## src/rtl/rf_cmd_seq.sv

```systemverilog
// Command sequencer in front of a small register file: READ/WRITE/ADD/SUB with valid/ready in and out.
// Define RF_CMD_SAT_EN to make ADD/SUB saturate instead of wrapping.
//
// state | meaning
// IDLE  | ready for a command; latches op/addr/data on cmd handshake
// EXEC  | one cycle: drives RF port, captures result into response regs
// RESP  | response valid until the consumer takes it
module rf_cmd_seq #(
    parameter int DATA_W = 8,
    parameter int ADDR_W = 2
) (
    input  logic              clk,
    input  logic              rst_n,
    input  logic              cmd_valid,
    output logic              cmd_ready,
    input  logic [1:0]        cmd_op,
    input  logic [ADDR_W-1:0] cmd_addr,
    input  logic [DATA_W-1:0] cmd_data,
    output logic              rsp_valid,
    input  logic              rsp_ready,
    output logic [DATA_W-1:0] rsp_data,
    output logic              rsp_flag,
    output logic              rf_en,
    output logic [ADDR_W-1:0] rf_addr,
    output logic [DATA_W-1:0] rf_in,
    input  logic [DATA_W-1:0] rf_out
);

    localparam logic [1:0] OP_READ  = 2'b00;
    localparam logic [1:0] OP_WRITE = 2'b01;
    localparam logic [1:0] OP_ADD   = 2'b10;
    localparam logic [1:0] OP_SUB   = 2'b11;

    typedef enum logic [1:0] {
        ST_IDLE = 2'd0,
        ST_EXEC = 2'd1,
        ST_RESP = 2'd2
    } state_t;

    state_t state, state_nxt;

    logic [1:0]        op_q;
    logic [ADDR_W-1:0] addr_q;
    logic [DATA_W-1:0] data_q;
    logic [DATA_W-1:0] rsp_data_q;
    logic              rsp_flag_q;

    logic              latch_cmd;
    logic              capture_rsp;

    logic [DATA_W:0]   sum_w;
    logic [DATA_W:0]   diff_w;
    logic [DATA_W-1:0] exec_result;
    logic              exec_flag;

    always_ff @(posedge clk or negedge rst_n) begin
        if (!rst_n) begin
            state <= ST_IDLE;
        end else begin
            state <= state_nxt;
        end
    end

    // rf_en and rf_in are decoded from state so that reset removes them immediately
    always_comb begin
        state_nxt   = state;
        cmd_ready   = 1'b0;
        rsp_valid   = 1'b0;
        rf_en       = 1'b0;
        rf_in       = '0;
        latch_cmd   = 1'b0;
        capture_rsp = 1'b0;
        case (state)
            ST_IDLE: begin
                cmd_ready = 1'b1;
                if (cmd_valid) begin
                    latch_cmd = 1'b1;
                    state_nxt = ST_EXEC;
                end
            end
            ST_EXEC: begin
                if (op_q != OP_READ) begin
                    rf_en = 1'b1;
                    rf_in = exec_result;
                end
                capture_rsp = 1'b1;
                state_nxt   = ST_RESP;
            end
            ST_RESP: begin
                rsp_valid = 1'b1;
                if (rsp_ready) begin
                    state_nxt = ST_IDLE;
                end
            end
            default: begin
                state_nxt = ST_IDLE;
            end
        endcase
    end

    // Carry out of the sum and borrow out of the difference double as the saturation indication
    always_comb begin
        sum_w       = {1'b0, rf_out} + {1'b0, data_q};
        diff_w      = {1'b0, rf_out} - {1'b0, data_q};
        exec_result = rf_out;
        exec_flag   = 1'b0;
        case (op_q)
            OP_READ: begin
                exec_result = rf_out;
                exec_flag   = 1'b0;
            end
            OP_WRITE: begin
                exec_result = data_q;
                exec_flag   = 1'b0;
            end
            OP_ADD: begin
                exec_flag = sum_w[DATA_W];
`ifdef RF_CMD_SAT_EN
                exec_result = sum_w[DATA_W] ? {DATA_W{1'b1}} : sum_w[DATA_W-1:0];
`else
                exec_result = sum_w[DATA_W-1:0];
`endif
            end
            OP_SUB: begin
                exec_flag = diff_w[DATA_W];
`ifdef RF_CMD_SAT_EN
                exec_result = diff_w[DATA_W] ? {DATA_W{1'b0}} : diff_w[DATA_W-1:0];
`else
                exec_result = diff_w[DATA_W-1:0];
`endif
            end
            default: begin
                exec_result = rf_out;
                exec_flag   = 1'b0;
            end
        endcase
    end

    always_ff @(posedge clk or negedge rst_n) begin
        if (!rst_n) begin
            op_q   <= OP_READ;
            addr_q <= '0;
            data_q <= '0;
        end else if (latch_cmd) begin
            op_q   <= cmd_op;
            addr_q <= cmd_addr;
            data_q <= cmd_data;
        end
    end

    always_ff @(posedge clk or negedge rst_n) begin
        if (!rst_n) begin
            rsp_data_q <= '0;
            rsp_flag_q <= 1'b0;
        end else if (capture_rsp) begin
            rsp_data_q <= exec_result;
            rsp_flag_q <= exec_flag;
        end
    end

    // Address register keeps driving the RF between commands
    assign rf_addr  = addr_q;
    assign rsp_data = rsp_data_q;
    assign rsp_flag = rsp_flag_q;

endmodule

```

## config.mk

```make
export PLATFORM = asap7
export DESIGN_NAME = rf_cmd_seq
export DESIGN_NICKNAME = d
export VERILOG_FILES = /design/src/rtl/rf_cmd_seq.sv
export SDC_FILE = /design/constraint.sdc
export NUM_CORES = 1
export LEC_CHECK = 0
export BUFFER_PORTS_ARGS = -buffer_cell BUFx3_ASAP7_75t_R
export CAP_MARGIN = 15
export CORE_MARGIN = 2
export CORE_UTILIZATION = 60
export CORNER = TC
export DETAILED_ROUTE_END_ITERATION = 10
export PLACE_DENSITY = 0.92
export RECOVER_POWER = 100
export SETUP_SLACK_MARGIN = 10.0
export SYNTH_ARGS = -nofsm -noshare
export SYNTH_HDL_FRONTEND = slang
export SYNTH_SLANG_ARGS = --single-unit
```

## constraint.sdc

```tcl
# times in ps, capacitances in fF
create_clock -name clk -period 873 [get_ports clk]
set_input_delay 43.65 -clock clk [delete_from_list [all_inputs] [get_ports clk]]
set_output_delay 43.65 -clock clk [all_outputs]
set_load 0.5 [all_outputs]
```

==> results.md, run 1 <==
* Worst skew pair latency at 50 ps
* Largest net degree at the start of global routing at 26
* Cell mode on critical path: MAJx2
* Final wirelength at 552 um
* WP data arrival at 441 ps
* Vias/cell at 6.33
* Clk pin slew, worst setup/hold paths at 41 ps
* H-tree depth at 1
* Nets at 308
* Worst path cell trace: INVx1, FAx1, MAJx2, MAJx2, MAJx3, AO21x1, AND5x1, AO221x1, OA21x2, BUFx2
* Min-Delay Path Class: in -> reg
* YS warnings at 1
* DRC viols at 0
* Kind of critical path: reg -> out
* Slew at the pin closest to its max-slew limit at 207 ps
* Gr usage total at 0.0556
* Final Cycle Share at 0.555
* Layout Skew at 4.35 ps
* Worst Setup EP: rf_in[6]
* Max_slew headroom at 0.353
* Highest-count cells in the layout ignoring fill and taps: INVx1 (32), BUFx2 (27), AO21x1 (25)
* Max-cap violation count at 0
* Num ports at 46
* P_leak at 23.1 nW
* FF-to-FF End: rsp_data[6]$_DFFE_PN0P_
* Post-route ant nets at 0
* Setup ws final at 388 ps
* CTS tree: built
* Startpoint Class: register
* Starting Density at 0.622
* Family with the most delay on the worst path: adder cells
* WL per Instance at 1.67 um
* Register area share after synthesis at 0.303
* Register Area at 8.72 um2
* Synth Register Bits at 23
* Crit-path slowest cell: DFFASRHQNx1
* Layout cell share with drive strength beyond 1 at 0.423
* DRT Pass-1 Iters at 2
* Dpl ws at 452 ps
* Worst path max stage delay at 83 ps
* Starting DRT DRC Count at 29
* Mapped Area at 28.8 um2
* Cell area power density at 7710 mW/mm2
* R2R depth at 10
* Syn_area_per_cell at 0.129 um2
* Crit path from: data_q[1]$_DFFE_PN0P_
* Vias in the first global route at 1987
* Crit Path Max Fanout at 6
* Gp weighted congestion at 0.523
* Synth Instances at 224
* Crit. End Element: primary output
* Max Clk Rate at 2.06 GHz
* Die Ht at 10.9 um
* CTS sink count at 23
* # setup viols final at 0
* Fin Hold WS at 4.57 ps
* First-pass GRT wire length at 904 um
* Worst EP required at 829 ps
* Multi-input logic area at 17.0 um2
* WP depth at 10
* Hold Vio Cnt, Final at 0
* Detail Placement HPWL at 461 um
* Antenna cells at 0
* Peak supply drop at 1550 uV
* Status: finished, final reports clean
* Die X at 10.9 um
* Buf+Inv Stages, Crit Path at 2
* Yosys cell types at 36
* IO Port Bufs at 45
* RSZ-0062 raised after global routing: false
* CTS buffer count at 3
* Rows at 25
* DIE AREA at 119 um2
* Setup total negative slack at 0 ps
* Layout area overhead at 17.1%
* Max clock buf depth at 2
* Core ar. at 46.3 um2
* Slew Limit Fails at 0
* Total gr overflow at 0
* R2R setup slack at 489 ps
* R2R Path Start: data_q[1]$_DFFE_PN0P_
* Root Driver: BUFx2
* Commonest non-fill, non-tap cell in the layout: INVx1
* Via Count at 2096
* Final min period at 485 ps
* Post-CTS setup buffers at 0
* Fillers at 257
through the flow:
| stage | utilization | power, mW | cell area, um2 | cells |
|---|---|---|---|---|
| 6_report | 0.729 | 0.260 | 33.7 | 331 |
| 4_1_cts | 0.736 | 0.265 | 34.1 | 331 |
| 3_3_place_gp | 0.725 | 0.245 | 33.6 | 326 |
| 2_1_floorplan | - | 0.225 | 29.8 | 246 |
| 5_1_grt | 0.729 | 0.271 | 33.7 | 331 |
| 3_5_place_dp | 0.725 | 0.248 | 33.6 | 326 |
final cells by class:
type | instances | area share
tap | 50 | 0.0432
clock buffer | 4 | 0.0125
multi-input combinational | 153 | 0.505
sequential | 23 | 0.259
tie | 23 | 0.0298
inverter | 32 | 0.0415
timing repair buffer | 46 | 0.109
cell usage after synthesis:
| master | instances | area (um2) |
|---|---|---|
| BUFx5 | 1 | 0.117 |
| AND2x2 | 16 | 1.40 |
| INVx1 | 32 | 1.40 |
| OA22x2 | 2 | 0.292 |
| NOR2x1 | 16 | 1.40 |
| OR2x4 | 2 | 0.233 |
| OA21x2 | 7 | 0.714 |
| OAI22x1 | 2 | 0.292 |
| BUFx3 | 2 | 0.175 |
| AO21x1 | 25 | 2.19 |
| AO221x2 | 3 | 0.481 |
| AO32x1 | 3 | 0.350 |
| AO221x1 | 6 | 0.875 |
| XNOR2x2 | 11 | 1.76 |
| OAI21x1 | 4 | 0.467 |
| MAJx3 | 2 | 0.292 |
| XOR2x2 | 4 | 0.642 |
| MAJx2 | 4 | 0.525 |
| BUFx4 | 1 | 0.102 |
| OA222x2 | 2 | 0.350 |
| TIEHIx1 | 1 | 0.0437 |
| BUFx6f | 5 | 0.729 |
| AOI22x1 | 1 | 0.146 |
| AND3x1 | 6 | 0.525 |
| OA211x2 | 11 | 1.28 |
| OR3x1 | 6 | 0.525 |
| FAx1 | 2 | 0.408 |
| NAND3x1 | 1 | 0.160 |
| BUFx2 | 5 | 0.365 |
| NAND2x1 | 8 | 0.700 |
| BUFx4f | 1 | 0.117 |
| AND5x1 | 1 | 0.117 |
| AOI211x1 | 2 | 0.350 |
| OR2x2 | 5 | 0.437 |
| DFFASRHQNx1 | 23 | 8.72 |
| AO22x1 | 1 | 0.131 |
where the power goes:
part | internal (mW) | leakage, nW | switching, mW | total, mW
clock network | 0.00836 | 0.512 | 0.00990 | 0.0183
registers | 0.0515 | 3.91 | 0.0233 | 0.0748
logic | 0.0964 | 18.7 | 0.0704 | 0.167
total | 0.156 | 23.1 | 0.104 | 0.260
logic make-up after synthesis:
logic type               synth area share
AND/OR/NAND/NOR                     0.191
buffers and inverters               0.104
other                             0.00152
adder cells (fa/ha/maj)            0.0425
flip-flops                          0.303
XOR/XNOR                           0.0835
AO/OA/AOI/OAI                       0.275
layer usage:
metal	track usage	wire length (um)	up-vias
M7	0	0	-
M6	0	0	0
M5	0.0248	32	0
M4	0.0172	47	23
M3	0.108	253	113
M2	0.120	218	1110
M1	-	-	850
how the worst min path moves through the flow:
stage / startpoint / to / slack (ps) / depth (start not counted)
after floorplan: rst_n / data_q[0]$_DFFE_PN0P_ / 22 / 0
after global placement: rst_n / rsp_data[0]$_DFFE_PN0P_ / 52 / 1
after detailed placement: rst_n / rsp_data[0]$_DFFE_PN0P_ / 52 / 1
after CTS: cmd_data[1] / data_q[1]$_DFFE_PN0P_ / 4 / 2
after global routing: cmd_data[1] / data_q[1]$_DFFE_PN0P_ / 1 / 2
final: cmd_data[1] / data_q[1]$_DFFE_PN0P_ / 5 / 2
registers in the layout (all words and copies together) (netlist names):
signal	cells
data_q	8
rsp_flag	1
rsp_data	8
state	2
rf_addr	2
op_q	2
repair_timing:
action	in CTS	in global routing
hold endpoints to repair	23	0
resized for setup	0	0
hold buffers	1	0
(Power assumes the default switching activity.)
==> inputs of run 2 (changes only) <==
--- a/config.mk
+++ b/config.mk
@@ -8,10 +8,10 @@
 export BUFFER_PORTS_ARGS = -buffer_cell BUFx3_ASAP7_75t_R
 export CAP_MARGIN = 15
 export CORE_MARGIN = 2
-export CORE_UTILIZATION = 60
+export CORE_UTILIZATION = 51
 export CORNER = TC
 export DETAILED_ROUTE_END_ITERATION = 10
-export PLACE_DENSITY = 0.92
+export PLACE_DENSITY = 0.84
 export RECOVER_POWER = 100
 export SETUP_SLACK_MARGIN = 10.0
 export SYNTH_ARGS = -nofsm -noshare
==> constraint.sdc (replaced) <==
# times in ps, capacitances in fF
create_clock -name clk -period 390 [get_ports clk]
set_input_delay 19.5 -clock clk [delete_from_list [all_inputs] [get_ports clk]]
set_output_delay 19.5 -clock clk [all_outputs]
set_load 0.5 [all_outputs]
==> run 2 against run 1 <==
  * The flow now finishes with violations (setup timing)
  * Cell count up 18%
  * Critical endpoint unchanged
  * Via count increased by 15%
  * Total power is 140% higher
  * Clock power increased by 73%
  * Routed wire length rose by 14%
  * Combinational power increased to 2.7 times the previous value
  * Critical path type unchanged
  * Critical path depth rose by 1
  * Setup slack got worse by 410 ps
  * Sequential share of layout area fell by 3.1 points
  * Non-clock buffer count is 55 higher
  * Cell area grew 13%
==> results.md, run 2 (synthesized netlist as in run 1, its figures left out) <==
* M4 WL at 59 um
* Total gr overflow at 0
* CTS sink count at 23
* CTS buffer count at 3
* Fin Hold WS at 0.989 ps
* Cell area power density at 16500 mW/mm2
* Via Count at 2403
* Crit. End Element: primary output
* Final min period at 412 ps
* Starting DRT DRC Count at 58
* Non-filler cells, final at 390
* Clk pin slew, worst setup/hold paths at 40 ps
* Internal cell power at 0.386 mW
* RSZ-0062 raised after global routing: true
* P_leak at 28.4 nW
* Peak supply drop at 3890 uV
* Highest-count cells in the layout ignoring fill and taps: BUFx2 (53), BUFx3 (52), INVx1 (30)
* Post-route ant nets at 0
* Commonest non-fill, non-tap cell in the layout: BUFx2
* Vias in the first global route at 2209
* Antenna cells at 0
* Layout area overhead at 32.7%
* Grt peak-use layer: M2
* H-tree depth at 1
* Rows at 27
* Crit-path slowest cell: DFFASRHQNx1
* Layout Skew at 4.46 ps
* Family with the most delay on the worst path: compound AO/OA/AOI/OAI gates
* Vias/cell at 6.16
* Nets at 363
* Slew Limit Fails at 0
* DRC viols at 0
* Dpl ws at 17.4 ps
* Worst skew pair latency at 49 ps
* WL per Instance at 1.62 um
* Final wirelength at 631 um
* Layout cell share with drive strength beyond 1 at 0.524
* Status: finished with violations
* Switching power at 0.246 mW
* Max_slew headroom at 0.641
* R2R Path Start: data_q[0]$_DFFE_PN0P_
* Clk pwr share at 0.050
* Die Ht at 11.5 um
* CTS tree: built
* Buf+Inv Stages, Crit Path at 3
* DIE AREA at 133 um2
* Reg power frac at 0.231
* Min-delay src: rsp_ready
* Starting Density at 0.530
* Detail Route M3 WL at 307 um
* Max Clk Rate at 2.43 GHz
* Crit Path Max Fanout at 4
* Min-Delay Path Class: in -> reg
* IO Port Bufs at 45
* # setup viols final at 5
* WP data arrival at 393 ps
* Logic pwr share at 0.719
* Worst path cell trace: BUFx3, INVx2, AND2x4, FAx1, MAJx2, AO21x1, OA21x2, XNOR2x2, AO221x1, OA21x2, BUFx3
* Worst path max stage delay at 73 ps
* Die X at 11.5 um
* Crit path from: data_q[0]$_DFFE_PN0P_
* Detail Placement HPWL at 486 um
* GR Layer Usage M2 at 0.125
* Worst EP required at 371 ps
* M4 usage at 0.0190
* DRT Pass-1 Iters at 4
* Root Driver: BUFx2
* Max clock buf depth at 2
* Hold Vio Cnt, Final at 0
* Startpoint Class: register
* Num ports at 46
* First-pass GRT wire length at 1.03 mm
* Gp weighted congestion at 0.548
* Cell total after placement at 339
* Final Cycle Share at 1.06
* Kind of critical path: reg -> out
* M3 Use GR at 0.117
* Gr usage total at 0.0566
* Core ar. at 54.3 um2
* Setup ws final at -22.2 ps
* Failing checks: setup timing
* Max-cap violation count at 0
* Net Sw Frac at 0.389
* Largest net degree at the start of global routing at 26
* Wire length on M2 at 244 um
* Slew at the pin closest to its max-slew limit at 115 ps
* Total design power at 0.632 mW
* Final Util at 0.704
run 2: cell types whose count changed in the layout (fill, tap and decap cells not counted), sizes merged:
cell and delta:
BUF +55
run 2: area by class of cell:
type	instances	area, um2
Clock buffer	4	0.292
Tie cell	23	1.01
Fill cell	323	16.1
Sequential cell	23	8.72
Tap cell	54	1.57
Timing Repair Buffer	101	8.12
Multi-Input combinational cell	153	17.1
Inverter	32	1.43
run 2: power groups by stage:
stage | Clock, mW | Sequential (mW) | Combinational, mW
finish | 0.0317 | 0.146 | 0.454
global route | 0.0347 | 0.149 | 0.475
CTS | 0.0327 | 0.146 | 0.458
detailed placement | 0 | 0.148 | 0.425
global placement | 0 | 0.147 | 0.420
floorplan | 0 | 0.140 | 0.364
run 2: worst min-delay path, delay by kind of cell:
family | cells | cell delay (ps)
AOI/OAI and AO/OA | 1 | 19
buffers and inverters | 3 | 34
run 2: routing by layer:
metal	vias to the layer above	share of wire
M6	0	0
M4	20	0.094
M1	960	-
M3	136	0.49
M7	-	0
M2	1287	0.39
M5	0	0.030
run 2: repair_timing:
action / 4_1_cts / 5_1_grt
resized for setup: 3 / 0
hold buffers: 33 / 0
pin swaps: 20 / 13
setup buffers: 12 / 2
hold endpoints to repair: 42 / 0
endpoints found under the setup margin: 5 / 6
cloned: 0 / 0
run 2: path summary, 6_finish.rpt:
check	slack [ps]	cells after the start	end
max in group asynchronous	354	3	data_q[5]$_DFFE_PN0P_
min	1	4	state[1]$_DFFE_PN0P_
max reg2reg	18	10	rsp_data[7]$_DFFE_PN0P_
min reg2reg	56	1	rsp_data[6]$_DFFE_PN0P_
min in group asynchronous	7	3	rsp_data[2]$_DFFE_PN0P_
max	-22	11	rf_in[6]
run 2: stage by stage:
stage | area, um2 | TNS (ps)
2_1_floorplan | 29.8 | 0
3_3_place_gp | 34.5 | 0
3_5_place_dp | 34.5 | 0
4_1_cts | 38.3 | -58.5
5_1_grt | 38.2 | -119
6_report | 38.2 | -67.2
==> inputs of run 3 (changes only) <==
--- a/config.mk
+++ b/config.mk
@@ -5,13 +5,14 @@
 export SDC_FILE = /design/constraint.sdc
 export NUM_CORES = 1
 export LEC_CHECK = 0
+export ABC_AREA = 1
 export BUFFER_PORTS_ARGS = -buffer_cell BUFx3_ASAP7_75t_R
 export CAP_MARGIN = 15
 export CORE_MARGIN = 2
 export CORE_UTILIZATION = 51
 export CORNER = TC
 export DETAILED_ROUTE_END_ITERATION = 10
-export PLACE_DENSITY = 0.84
+export PLACE_DENSITY = 0.83
 export RECOVER_POWER = 100
 export SETUP_SLACK_MARGIN = 10.0
 export SYNTH_ARGS = -nofsm -noshare
==> run 3 against run 2 <==
  * The run now ends clean
  * Clock skew decreased by 0.31 ps
  * Sequential cell count unchanged
  * Combinational power about the same
  * Cell area increased by 3.3%
  * Worst hold slack improved by 1.1 ps
  * Setup slack improved by 43 ps
  * Critical path type unchanged
  * Core utilization increased by 0.76 points
  * Non-clock buffer count decreased by 9
  * Synthesized cell count increased by 13%
==> results.md, run 3 <==
* Num ports at 46
* Crit. End Element: primary output
* Via Count at 2457
* M3 Use GR at 0.115
* RSZ-0062 raised after global routing: false
* Slew at the pin closest to its max-slew limit at 114 ps
* Buf+Inv Stages, Crit Path at 3
* Non-filler cells, final at 417
* Crit Path Max Fanout at 6
* Starting DRT DRC Count at 27
* Vias in the first global route at 2309
* Synth Register Bits at 23
* Slew Limit Fails at 0
* Clk pin slew, worst setup/hold paths at 43 ps
* Highest-count cells in the layout ignoring fill and taps: BUFx2 (62), INVx1 (44), NOR2x1 (37)
* Most area-hungry cell type in the Yosys netlist: DFFASRHQNx1
* Detail Route M3 WL at 307 um
* Post-synth top cells: INVx1 (43), NOR2x1 (36), NAND2x1 (24), OAI21x1 (24), DFFASRHQNx1 (23)
* Fin area at 39.5 um2
* M4 WL at 67 um
* Wire length on M2 at 238 um
* CTS tree: built
* YS warnings at 1
* Root Driver: BUFx2
* Synth Flop Type: DFFASRHQNx1
* Commonest non-fill, non-tap cell in the layout: BUFx2
* Final wirelength at 643 um
* Most common cell in the netlist: INVx1
* Gp weighted congestion at 0.547
* Hold Vio Cnt, Final at 0
* DRT Pass-1 Iters at 4
* DIE AREA at 137 um2
* Fin Hold WS at 2.11 ps
* CTS sink count at 23
* Peak supply drop at 3840 uV
* Die X at 11.7 um
* Nets at 390
* Max_slew headroom at 0.643
* Gr usage total at 0.0583
* Final min period at 369 ps
* Vias/cell at 5.89
* Status: finished, final reports clean
* Core ar. at 55.5 um2
* Synth top area cells: DFFASRHQNx1 (29%), NOR2x1 (10%), OAI21x1 (9.2%)
* Syn_area_per_cell at 0.119 um2
* Cell area power density at 16300 mW/mm2
* Max Clk Rate at 2.71 GHz
* WP data arrival at 350 ps
* First-pass GRT wire length at 1.07 mm
* Area post-placement at 36.1 um2
* P_leak at 27.6 nW
* Startpoint Class: register
* Layout Skew at 4.15 ps
* Final Cycle Share at 0.947
* Antenna cells at 0
* WL per Instance at 1.54 um
* DRC viols at 0
* Post-route ant nets at 0
* CTS buffer count at 3
* Layout area overhead at 30.3%
* Layout cell share with drive strength beyond 1 at 0.364
* Cell total after placement at 368
* Starting Density at 0.546
* IO Port Bufs at 45
* Largest net degree at the start of global routing at 26
* Fraction of registers with async set/reset at 1.00
* Min-Delay Path Class: in -> reg
* GR Layer Usage M2 at 0.129
* Synth Instances at 254
* Mapped Area at 30.3 um2
* Total gr overflow at 0
* Setup total negative slack at 0 ps
* Worst EP required at 371 ps
* # setup viols final at 0
* Rows at 27
* Worst skew pair latency at 50 ps
* Detail Placement HPWL at 515 um
* Grt peak-use layer: M2
* H-tree depth at 1
* Register area share after synthesis at 0.288
* Family with the most delay on the worst path: flip-flops
* Yosys top cell area share at 0.288
* M4 usage at 0.0198
* Kind of critical path: reg -> out
* Max-cap violation count at 0
* Worst path max stage delay at 94 ps
* Crit-path slowest cell: DFFASRHQNx1
* Max clock buf depth at 2
* Die Ht at 11.7 um
* Yosys cell types at 31
* Worst path cell trace: XOR2x2, NAND2x1, NOR2x1, NAND2x1, INVx1, OAI21x1, AOI21x1, OAI21x1, INVx1, BUFx2
-- run 3: cell types whose count changed in the layout (fill, tap and decap cells not counted), sizes merged, moves of 5 or more --
cell   before  now
NOR2       16   39
OAI21       4   24
NAND2       8   25
INV        32   47
AOI21       0   13
OA211      11    1
BUF       105   96
AO221       9    1
XNOR2      11    4
AND2       16   10
AOI22       1    7
OR2         7    1
MAJ         6    1
-- run 3: path summary, 6_finish.rpt --
kind / startpoint / to / slack [ps] / cells after the start
max: data_q[6]$_DFFE_PN0P_ / rf_in[7] / 21 / 10
min: rf_out[7] / rsp_data[7]$_DFFE_PN0P_ / 2 / 4
max reg2reg: op_q[0]$_DFFE_PN0P_ / rsp_data[1]$_DFFE_PN0P_ / 88 / 7
min reg2reg: rsp_flag$_DFFE_PN0P_ / rsp_flag$_DFFE_PN0P_ / 57 / 1
max in group asynchronous: rst_n / state[1]$_DFFE_PN0P_ / 356 / 3
min in group asynchronous: rst_n / data_q[6]$_DFFE_PN0P_ / 6 / 3
-- run 3: what timing repair did --
action,CTS,global route
setup buffers,2,8
endpoints found under the setup margin,1,1
pin swaps,0,1
endpoints found under the hold margin,43,1
hold buffers,34,1
gates resized for setup,0,1
-- run 3: cell families (layout without fill, tap and decap cells) --
logic type      count (synthesis)  count (layout)  synth area share
compound gates                 74              74             0.271
other cells                     1              23           0.00144
fa+ha+maj                       3               3            0.0178
xor+xnor                       12              12            0.0635
buf+inv                        56             143             0.101
simple gates                   85              85             0.258
flops                          23              23             0.288
-- run 3: layer usage --
| layer | up-vias | share of wire |
|---|---|---|
| M6 | 0 | 0 |
| M7 | - | 0 |
| M3 | 147 | 0.48 |
| M2 | 1287 | 0.37 |
| M4 | 31 | 0.10 |
| M1 | 992 | - |
| M5 | 0 | 0.047 |
-- run 3: area by class of cell --
cell class                 count  area (um2)
multi-input combinational    174        18.4
fill                         329        16.0
sequential                    23        8.72
timing repair buffer          92        7.19
inverter                      47        2.14
tap                           54        1.57
tie                           23        1.01
clock buffer                   4       0.423
-- run 3: per-stage QoR --
step | utilization | power [mW] | setup WS, ps
finish | 0.712 | 0.643 | 20.7
detailed placement | 0.650 | 0.591 | 62.8
floorplan | - | 0.524 | 93.2
global route | 0.712 | 0.674 | 9.19
global placement | 0.650 | 0.586 | 65.4
CTS | 0.705 | 0.641 | 15.4
-- run 3: worst register-to-register path: stages (launching register included) --
cell and delay, ps:
DFFASRHQNx1 100, INVx1 39, NOR2x1 34, INVx1 35
OAI22x1 18, AO21x1 25, AND2x2 21, AO221x1 30
-- run 3: where the power goes --
part,internal (mW),switching [mW]
combinational,0.206,0.244
clock,0.0187,0.0228
sequential,0.115,0.0358
total,0.340,0.303
